--- config.mk ---
export PLATFORM = ihp-sg13g2
export DESIGN_NAME = adc_display_scheduler
export DESIGN_NICKNAME = d
export VERILOG_FILES = /design/src/rtl/adc_display_scheduler.sv
export SDC_FILE = /design/constraint.sdc
export NUM_CORES = 1
export LEC_CHECK = 0
export ABC_AREA = 1
export BUFFER_PORTS_ARGS = -buffer_cell sg13g2_buf_2
export CAP_MARGIN = 25
export CORE_ASPECT_RATIO = 1.4
export CORE_MARGIN = 20
export CORE_UTILIZATION = 50
export CTS_CLUSTER_SIZE = 5
export DETAILED_ROUTE_END_ITERATION = 10
export PLACE_DENSITY = 0.77
export SETUP_SLACK_MARGIN = 0.15
export SLEW_MARGIN = 20
export SYNTH_ARGS = -nofsm -noshare
export SYNTH_HDL_FRONTEND = slang
export SYNTH_SLANG_ARGS = --single-unit
--- constraint.sdc ---
create_clock -name clk -period 5.4 [get_ports clk]
set_clock_uncertainty 0.1 [all_clocks]
set_input_delay 0 -clock clk [delete_from_list [all_inputs] [get_ports clk]]
set_output_delay 0 -clock clk [all_outputs]
set_load 0.02 [all_outputs]
--- src/rtl/adc_display_scheduler.sv ---
// Refresh sequencer for the ADC-to-display path: averages a block of ADC samples
// per refresh tick, runs the BCD converter handshake and strobes the display register.
module adc_display_scheduler #(
  parameter int TICK_DIV     = 2_500_000,
  parameter int AVG_LOG2     = 4,
  parameter int ADC_W        = 12,
  parameter int CONV_TIMEOUT = 64
) (
  input  logic             clk,
  input  logic             reset,
  input  logic             adc_valid,
  input  logic [ADC_W-1:0] adc_data,
  input  logic             hold_toggle,
  output logic             conv_start,
  output logic [ADC_W-1:0] conv_data,
  input  logic             conv_done,
  output logic             update_en,
  output logic [ADC_W-1:0] avg_out,
  output logic             hold,
  output logic             busy,
  output logic             timeout_err
);

  localparam int TICK_W = (TICK_DIV > 2) ? $clog2(TICK_DIV) : 1;
  localparam int ACC_W  = ADC_W + AVG_LOG2;
  localparam int CNT_W  = AVG_LOG2 + 1;
  localparam int NSAMP  = 1 << AVG_LOG2;
  localparam int TO_W   = $clog2(CONV_TIMEOUT + 1);

  localparam logic [TICK_W-1:0] TICK_LAST = TICK_W'(TICK_DIV - 1);
  localparam logic [CNT_W-1:0]  SAMP_LAST = CNT_W'(NSAMP - 1);
  localparam logic [TO_W-1:0]   TO_LAST   = TO_W'(CONV_TIMEOUT - 1);

  typedef enum logic [2:0] {
    S_IDLE,
    S_ACCUM,
    S_CONVERT,
    S_WAIT_CONV,
    S_UPDATE
  } state_t;

  state_t             r_state;
  logic [TICK_W-1:0]  r_tick_cnt;
  logic [ACC_W-1:0]   r_acc;
  logic [CNT_W-1:0]   r_samp_cnt;
  logic [TO_W-1:0]    r_to_cnt;
  logic [ADC_W-1:0]   r_avg;
  logic               r_conv_start;
  logic               r_update_en;
  logic               r_hold;
  logic               r_busy;
  logic               r_timeout_err;
  logic               w_tick;

  // The tick counter free-runs; ticks that land outside IDLE are simply lost.
  assign w_tick = (r_tick_cnt == TICK_LAST);

  always_ff @(posedge clk) begin
    if (reset) begin
      r_tick_cnt <= '0;
    end else if (w_tick) begin
      r_tick_cnt <= '0;
    end else begin
      r_tick_cnt <= r_tick_cnt + TICK_W'(1);
    end
  end

  // NOTE: all state and outputs update with <= so every branch sees the
  // pre-edge values; pulse outputs default low and are raised only on entry.
  always_ff @(posedge clk) begin
    if (reset) begin
      r_state       <= S_IDLE;
      r_acc         <= '0;
      r_samp_cnt    <= '0;
      r_to_cnt      <= '0;
      r_avg         <= '0;
      r_conv_start  <= 1'b0;
      r_update_en   <= 1'b0;
      r_hold        <= 1'b0;
      r_busy        <= 1'b0;
      r_timeout_err <= 1'b0;
    end else begin
      r_conv_start <= 1'b0;
      r_update_en  <= 1'b0;
      r_hold       <= r_hold ^ hold_toggle;

      case (r_state)
        S_IDLE: begin
          if (w_tick) begin
            r_acc      <= '0;
            r_samp_cnt <= '0;
            r_busy     <= 1'b1;
            r_state    <= S_ACCUM;
          end
        end

        S_ACCUM: begin
          if (adc_valid) begin
            if (r_samp_cnt == SAMP_LAST) begin
              r_avg        <= ADC_W'((r_acc + ACC_W'(adc_data)) >> AVG_LOG2);
              r_conv_start <= 1'b1;
              r_state      <= S_CONVERT;
            end else begin
              r_acc      <= r_acc + ACC_W'(adc_data);
              r_samp_cnt <= r_samp_cnt + CNT_W'(1);
            end
          end
        end

        S_CONVERT: begin
          r_to_cnt <= '0;
          r_state  <= S_WAIT_CONV;
        end

        S_WAIT_CONV: begin
          if (conv_done) begin
            // Use the hold value that will be visible during the UPDATE cycle,
            // so a toggle arriving with conv_done still counts for this refresh.
            r_update_en <= ~(r_hold ^ hold_toggle);
            r_state     <= S_UPDATE;
          end else if (r_to_cnt == TO_LAST) begin
            r_timeout_err <= 1'b1;
            r_busy        <= 1'b0;
            r_state       <= S_IDLE;
          end else begin
            r_to_cnt <= r_to_cnt + TO_W'(1);
          end
        end

        S_UPDATE: begin
          r_busy  <= 1'b0;
          r_state <= S_IDLE;
        end

        default: begin
          r_busy  <= 1'b0;
          r_state <= S_IDLE;
        end
      endcase
    end
  end

  // The converter operand is the latest average; it only changes on entry to CONVERT.
  assign conv_start  = r_conv_start;
  assign conv_data   = r_avg;
  assign avg_out     = r_avg;
  assign update_en   = r_update_en;
  assign hold        = r_hold;
  assign busy        = r_busy;
  assign timeout_err = r_timeout_err;

endmodule

==> reports/metrics.csv, run 1 <==
metric,value,unit
core outline area,0.0128,mm²
First-pass DRT Iterations,4,
Synth Instances,453,
# Taps,0,
clock tree buffer depth,2,
final hold vios,0,
Synth area leaders,"dfrbpq_1 52%, nand2_1 8.8%, a21oi_1 6.7%",
Inserted Diodes,0,
HPWL Detailed,8370,µm
Pins Over Slew Limit,0,
Setup Viol. Count Final,0,
CTS sink cnt,70,
synthesized area per cell,14.5,µm²
Worst setup EP type,register,
vias in the first global route,3079,
failing checks,fanout limit,
Fmax achieved,0.383,GHz
Final Non-Filler Cells,609,
r2r startpoint,r_tick_cnt[14],
hold path start,adc_data[8],
RSZ-0062 raised after global routing,no,
nets,618,
R2R cell count,14,
Worst VDD drop,1080,µV
Place WS,3.22,ns
Antenna Violating Nets Remaining,0,
H-tree levels,4,
gr ovfl total,0,
largest net degree at the start of global routing,17,
fin crit period,2.61,ns
vias,3149,
Fillers,663,
DR vias/cell,5.17,
Ports,46,
status,"complete, but fails checks",
Final period util,48.4,%
Area Overhead vs Synth,25.1,%
initial antenna violation count,0,
pins over their fanout limit,1,
Post-route DRC,0,
Lkg Pwr,323,nW
hold path cells,6,
final design instance area without fill,0.00824,mm²
Worst Setup Path Type,reg -> reg,
Skew-Pair Late Insertion Delay,0.33,ns
WL per Instance,17.9,µm
warning count from the yosys run,1,
Hold WS,0.00958,ns
Tightest Pin Transition,0.315,ns
share of cells above drive strength 1,13.1,%
"commonest cells after routing, fill and taps aside","80 x nand2_1, 70 x dfrbpq_1, 70 x tiehi, 63 x inv_1, 49 x a21oi_1",
GRT Total Usage,6.60,%
Initial Utilization,51.6,%
"Distinct cells, synth",27,
CP arrival,2.72,ns
max_slew headroom,87.4,%
Post-CTS Resized,0,
Max-cap violations,0,
dpl cells,561,
port bufs,45,
placed cell area,0.00745,mm²
clk root buf,buf_4,
"commonest non-fill, non-tap cell in the layout",nand2_1,
CTS tree,done,
Yosys top cell area share,52.1,%
sequential area share after synthesis,52.1,%
worst-path fanout max,8,
Final WS setup,2.79,ns
crit path launch,r_tick_cnt[14],
r2r setup slk,2.79,ns
number of DRC markers in iteration 0,202,
Die Wd,137,µm
Worst Setup Start Kind,register,
total die area,0.0241,mm²
Mapped Area,0.00659,mm²
"Data required, critical path",5.50,ns
CTS buffer count,17,
end of the critical path,r_acc[2],
fin util,64.6,%
Final TNS setup,0,ns
Hold Crit Class,in -> reg,
RR Endpoint,r_acc[2],
"area leader, netlist",dfrbpq_1,
clock-pin slew of the registers on the worst-case setup and hold paths,0.03,ns
WL final,10900,µm
Die Height,176,µm
"Power, Total",1.11,mW
std cell rows,35,
pwr dens,135,mW/mm²
first-pass GRT wire length,17900,µm
GP Congestion,0.515,
register bit total from synthesis,70,
[worst max-delay path, stage by stage (launching register included)]
cell	delay (ns)
dfrbpq_1	0.18
inv_1	0.08
nand4_1	0.12
nor4_1	0.19
nand3_1	0.19
nand2_1	0.09
o21ai_1	0.07
nor2b_1	0.15
inv_1	0.10
nor2_1	0.23
buf_1	0.18
buf_1	0.20
nand3_1	0.11
dlygate4sd3_1	0.41
a21oi_1	0.08
[cells by family after synthesis]
family / Yosys count / synth area share (%)
buf+inv: 77 / 7.02
compound gates: 71 / 9.94
flops: 70 / 52.1
xor+xnor: 11 / 2.42
simple gates: 223 / 28.4
other cells: 1 / 0.110
[power breakdown]
group	switching [mW]	total, mW	internal (mW)
clock	0.141	0.369	0.229
sequential	0.000874	0.705	0.704
combinational	0.0196	0.0357	0.0161
[registers in the layout (all words and copies together), names as in the netlist]
signal       flops
r_tick_cnt      22
r_acc           16
avg_out         12
r_to_cnt         7
r_samp_cnt       5
r_state          3
busy             1
conv_start       1
hold             1
timeout_err      1
update_en        1
[synthesized netlist by cell type]
library cell,instances
nor2b_2,4
and2_1,4
a21o_1,1
nor4_2,1
inv_1,53
nand4_1,4
xnor2_1,4
nor2b_1,3
a21oi_1,49
nand3_1,14
o21ai_1,19
nor3_2,1
a22oi_1,1
nor2_2,4
nand2_1,80
buf_1,24
nand2_2,8
or2_1,7
dfrbpq_1,70
nor4_1,2
nor3_1,31
a221oi_1,1
tiehi,1
nand2b_1,8
xor2_1,7
nand3b_1,4
nor2_1,48
[metal layers]
| layer | track usage (%) | wire length, µm |
|---|---|---|
| Metal4 | 0.0783 | 273 |
| Metal5 | 0 | 0 |
| Metal2 | 18.6 | 6570 |
| Metal3 | 9.03 | 4050 |
[repair_timing]
item                      4_1_cts  5_1_grt
hold endpoints to repair       35        0
hold buffers                   21        0
setup buffers                   0        0
[how the worst min path moves through the flow]
stage / end / slack, ns
2_1_floorplan: conv_start / 0.001
3_3_place_gp: r_acc[3] / 0.08
3_5_place_dp: r_acc[3] / 0.09
4_1_cts: r_acc[10] / 0.0005
5_1_grt: r_acc[10] / 0.04
6_report: r_acc[10] / 0.01
[cell type report]
type | instances | area, µm² | area share [%]
Sequential cell | 70 | 3430 | 41.6
Tie cell | 70 | 508 | 6.16
Inverter | 53 | 288 | 3.50
Multi-Input combinational cell | 305 | 2690 | 32.6
Clock inverter | 10 | 54.4 | 0.661
Clock buffer | 17 | 392 | 4.76
Timing Repair Buffer | 84 | 882 | 10.7
(Power assumes the default switching activity.)
==> run 2, diff against run 1 <==
Settings changed: PLACE_DENSITY 0.77 to 0.8.
Clock period 5.4 ns to 2.15 ns, I/O delays scaled along.
==> run 2 against run 1 <==
Effect of this change:
- clock power grew to 2.5 times the previous value
- the run still ends with fanout limit unresolved
- maximum frequency grew 37%
- worst hold slack gained 0.0076 ns
- cell count grew 2.8%
- critical path depth grew 5
- sequential share of layout area shrank 0.56 points
- non-clock buffer count grew 17
- sequential power grew to 2.5 times the previous value
- first-iteration DRC count shrank 29%
==> reports/metrics.csv, run 2 (synthesis gave the netlist of run 1 again) <==
metric,value,unit
status,"complete, but fails checks",
failing checks,fanout limit,
crit path launch,r_tick_cnt[1],
Tightest Pin Transition,0.321,ns
r2r startpoint,r_tick_cnt[1],
Skew-Pair Late Insertion Delay,0.34,ns
initial antenna violation count,0,
Worst Setup Path Type,reg -> reg,
Die Height,176,µm
"commonest cells after routing, fill and taps aside","75 x nand2_1, 70 x tiehi, 67 x dfrbpq_1, 62 x inv_1, 49 x a21oi_1",
CTS tree,done,
fin crit period,1.91,ns
core outline area,0.0128,mm²
final hold vios,0,
Ports,46,
Die Wd,137,µm
Post-route DRC,0,
final design instance area without fill,0.00837,mm²
clock-pin slew of the registers on the worst-case setup and hold paths,0.03,ns
clock tree buffer depth,2,
First-pass DRT Iterations,4,
total die area,0.0241,mm²
Lkg Pwr,312,nW
vias,3247,
Inserted Diodes,0,
Max-cap violations,0,
max_slew headroom,87.2,%
Pins Over Slew Limit,0,
worst-path fanout max,3,
std cell rows,35,
Worst Setup Start Kind,register,
# Taps,0,
WL per Instance,18.5,µm
largest net degree at the start of global routing,17,
Worst VDD drop,4300,µV
Setup Viol. Count Final,0,
CP arrival,2.02,ns
Worst setup EP type,register,
max FFs per register,22,
"Data required, critical path",2.26,ns
port bufs,45,
Initial Utilization,51.6,%
gr ovfl total,0,
placed cell area,0.00746,mm²
GP Congestion,0.526,
hold path start,adc_data[6],
Top reg by flops,r_tick_cnt,
Final WS setup,0.243,ns
CTS sink cnt,70,
Final period util,88.7,%
nets,635,
clk root buf,buf_4,
Hold Crit Class,in -> reg,
vias in the first global route,3082,
GRT Total Usage,6.66,%
first-pass GRT wire length,18100,µm
Antenna Violating Nets Remaining,0,
Area Overhead vs Synth,27.0,%
pwr dens,334,mW/mm²
pins over their fanout limit,1,
H-tree levels,4,
WL final,11600,µm
"commonest non-fill, non-tap cell in the layout",nand2_1,
Fmax achieved,0.524,GHz
Place WS,0.0928,ns
share of cells above drive strength 1,15.0,%
HPWL Detailed,8580,µm
number of DRC markers in iteration 0,144,
Final TNS setup,0,ns
RSZ-0062 raised after global routing,yes,
Fillers,669,
CTS buffer count,17,
DR vias/cell,5.19,
[run 2: routing by layer]
layer,track usage (%),routed length [µm],part of all wire (%)
Metal5,0,0,0
Metal4,0,265,2.3
Metal3,9.00,4270,37
Metal2,19.0,7030,61
[run 2: critical path: stages, from the launching register on]
cell	delay [ns]
dfrbpq_2	0.19
nand2_2	0.06
nor2b_2	0.08
nand2_2	0.07
nor2b_2	0.06
nand2_2	0.06
nor2b_2	0.07
nand2_2	0.07
nor2_2	0.08
nand2_2	0.06
nor2_2	0.08
nand2_2	0.07
nor2_2	0.09
nand2_2	0.09
nor4_2	0.11
nor2b_2	0.16
nand2_2	0.07
nor2_2	0.08
nor2_1	0.06
nor3_2	0.08
[run 2: report_power, final]
group          internal (mW)  total (mW)  switching [mW]
combinational         0.0387      0.0897          0.0509
sequential              1.77        1.77         0.00196
clock                  0.574       0.937           0.363
total                   2.38        2.80           0.416
[run 2: path summary, 6_finish.rpt]
check / end / slack, ns / cells after the start
max: r_tick_cnt[21] / 0.24 / 19
max reg2reg: r_tick_cnt[21] / 0.24 / 19
min: avg_out[3] / 0.02 / 5
min reg2reg: r_to_cnt[6] / 0.18 / 2
[run 2: layout make-up]
| cell class | instances | area [µm²] | area share (%) |
|---|---|---|---|
| clock buffers | 17 | 392 | 4.68 |
| clock inverters | 10 | 54.4 | 0.651 |
| inverters | 53 | 290 | 3.47 |
| multi-input cells | 305 | 2710 | 32.4 |
| flip-flops and latches | 70 | 3430 | 41.1 |
| tie cells | 70 | 508 | 6.07 |
| repair buffers | 101 | 974 | 11.6 |
[run 2: repair_timing]
action,in CTS,in global routing
setup endpoints to repair,2,32
hold buffers,17,0
pin swaps,1,13
endpoints found under the hold margin,34,0
setup buffers,3,18
gates resized for setup,0,12
[run 2: metrics by stage]
step | hold slack [ns] | util (%) | cells | power, mW
2_1_floorplan | 0.00147 | - | 522 | 1.83
3_3_place_gp | 0.109 | 58.4 | 561 | 1.85
3_5_place_dp | 0.106 | 58.4 | 561 | 1.86
4_1_cts | 0.000108 | 64.3 | 608 | 2.81
5_1_grt | 0.0161 | 65.5 | 626 | 2.89
6_report | 0.0172 | 65.5 | 626 | 2.80
==> run 3, diff against run 2 <==
Settings changed: CELL_PAD_IN_SITES_DETAIL_PLACEMENT set to 0, CELL_PAD_IN_SITES_GLOBAL_PLACEMENT set to 1, CORE_UTILIZATION 50 to 41, PLACE_DENSITY 0.8 to 0.82.
==> run 3 against run 2 <==
Effect of this change:
- the flow still finishes with violations (fanout limit)
- sequential cell count unchanged
- die area increased by 16%
- register-to-register slack got worse by 0.03 ns
- critical path type unchanged
==> reports/metrics.csv, run 3 (synthesis gave the netlist of run 1 again) <==
metric,value,unit
status,"complete, but fails checks",
failing checks,fanout limit,
Hold Crit Class,in -> reg,
Setup Viol. Count Final,0,
Worst VDD drop,3800,µV
core outline area,0.0153,mm²
CP arrival,2.02,ns
H-tree levels,4,
most frequent CP cell,nand2_2,
Initial Utilization,43.0,%
clk root buf,buf_8,
fin util,56.5,%
Post-route DRC,0,
nets,631,
Max-cap violations,0,
initial antenna violation count,0,
Final TNS setup,0,ns
peak per-stage delay on the critical path,0.19,ns
CTS buffer count,17,
share of cells above drive strength 1,15.6,%
RSZ-0062 raised after global routing,yes,
vias,3070,
slowest CP cell,dfrbpq_2,
clock-pin slew of the registers on the worst-case setup and hold paths,0.03,ns
worst-path fanout max,4,
GRT Total Usage,5.77,%
Antenna Violating Nets Remaining,0,
"critical path, cell by cell",nand2_2 > nor2b_2 > nand2_2 > nor2b_2 > nand2_2 > nor2b_2 > nand2_2 > nor2_2 > nand2_2 > nor2_2 > nand2_2 > nor2_2 > nand2_2 > nor4_2 > nor2b_2 > nand2_2 > nor2_2 > and2_1 > nor3_2,
clock tree buffer depth,2,
CTS tree,done,
HPWL Detailed,8530,µm
final hold vios,0,
"Data required, critical path",2.23,ns
GP Congestion,0.504,
pwr dens,398,mW/mm²
Worst Setup Path Type,reg -> reg,
Fillers,890,
# Taps,0,
Area Overhead vs Synth,31.3,%
std cell rows,38,
port bufs,45,
First-pass DRT Iterations,4,
Worst Setup Start Kind,register,
Die Height,190,µm
Die Wd,147,µm
Tightest Pin Transition,0.204,ns
number of DRC markers in iteration 0,94,
largest net degree at the start of global routing,17,
Worst setup EP type,register,
max_slew headroom,91.9,%
WL final,11100,µm
Skew-Pair Late Insertion Delay,0.30,ns
CTS sink cnt,70,
total die area,0.0279,mm²
first-pass GRT wire length,18100,µm
vias in the first global route,3133,
gr ovfl total,0,
Fmax achieved,0.516,GHz
Final period util,90.2,%
pins over their fanout limit,1,
Lkg Pwr,458,nW
Inserted Diodes,0,
DR vias/cell,4.94,
Ports,46,
max FFs per register,22,
"commonest cells after routing, fill and taps aside","73 x nand2_1, 70 x tiehi, 66 x dfrbpq_1, 63 x inv_1, 49 x a21oi_1",
WL per Instance,17.9,µm
fin crit period,1.94,ns
Pins Over Slew Limit,0,
Top reg by flops,r_tick_cnt,
"commonest non-fill, non-tap cell in the layout",nand2_1,
-- run 3: area by class of cell --
type | instances | area, µm² | area share, %
Sequential cell | 70 | 3440 | 39.7
Inverter | 53 | 288 | 3.33
Tie cell | 70 | 508 | 5.87
Timing Repair Buffer | 97 | 891 | 10.3
Clock inverter | 10 | 54.4 | 0.629
Clock buffer | 17 | 749 | 8.66
Multi-Input combinational cell | 305 | 2720 | 31.5
-- run 3: what timing repair did --
| item | 4_1_cts | 5_1_grt |
|---|---|---|
| pin swaps | 3 | 13 |
| resized for setup | 0 | 17 |
| setup endpoints to repair | 5 | 24 |
| hold endpoints to repair | 21 | 0 |
| cloned | 0 | 0 |
| setup buffers | 3 | 17 |
| hold buffers | 11 | 0 |
-- run 3: power by group --
group / total, mW / switching (mW) / internal (mW)
logic: 0.0847 / 0.0491 / 0.0355
registers: 1.77 / 0.00237 / 1.77
clock network: 1.58 / 0.458 / 1.13
total: 3.44 / 0.509 / 2.93
-- run 3: worst paths after layout --
check                start             end  slack (ns)  cells past startpoint
max          r_tick_cnt[0]  r_tick_cnt[21]        0.21                     19
min            adc_data[7]        r_acc[8]        0.02                      6
max reg2reg  r_tick_cnt[0]  r_tick_cnt[21]        0.21                     19
min reg2reg    r_to_cnt[6]     r_to_cnt[6]        0.17                      2
-- run 3: worst max-delay path, delay by kind of cell (launching register included) --
kind	cells	cell delay, ns
and+or+nand+nor	19	1.55
DFF	1	0.19
-- run 3: stage by stage --
stage          std cells  power (mW)  cell area, µm²  hold slack, ns  worst slack [ns]
5_1_grt              622        3.54            8650          0.0289            0.0813
3_3_place_gp         564        1.86            7470          0.0757             0.204
2_1_floorplan        522        1.83            7090         0.00147             0.307
4_1_cts              605        3.47            8480          0.0104             0.151
3_5_place_dp         564        1.86            7470          0.0814             0.116
6_report             622        3.44            8650          0.0189             0.212
-- run 3: metal layers --
| metal | GRT usage, % | up-vias | wire length [µm] |
|---|---|---|---|
| Metal1 | - | 1766 | - |
| Metal2 | 15.4 | 1275 | 6640 |
| Metal3 | 8.49 | 29 | 4270 |
| Metal4 | 0 | 0 | 204 |
| Metal5 | 0 | - | 0 |
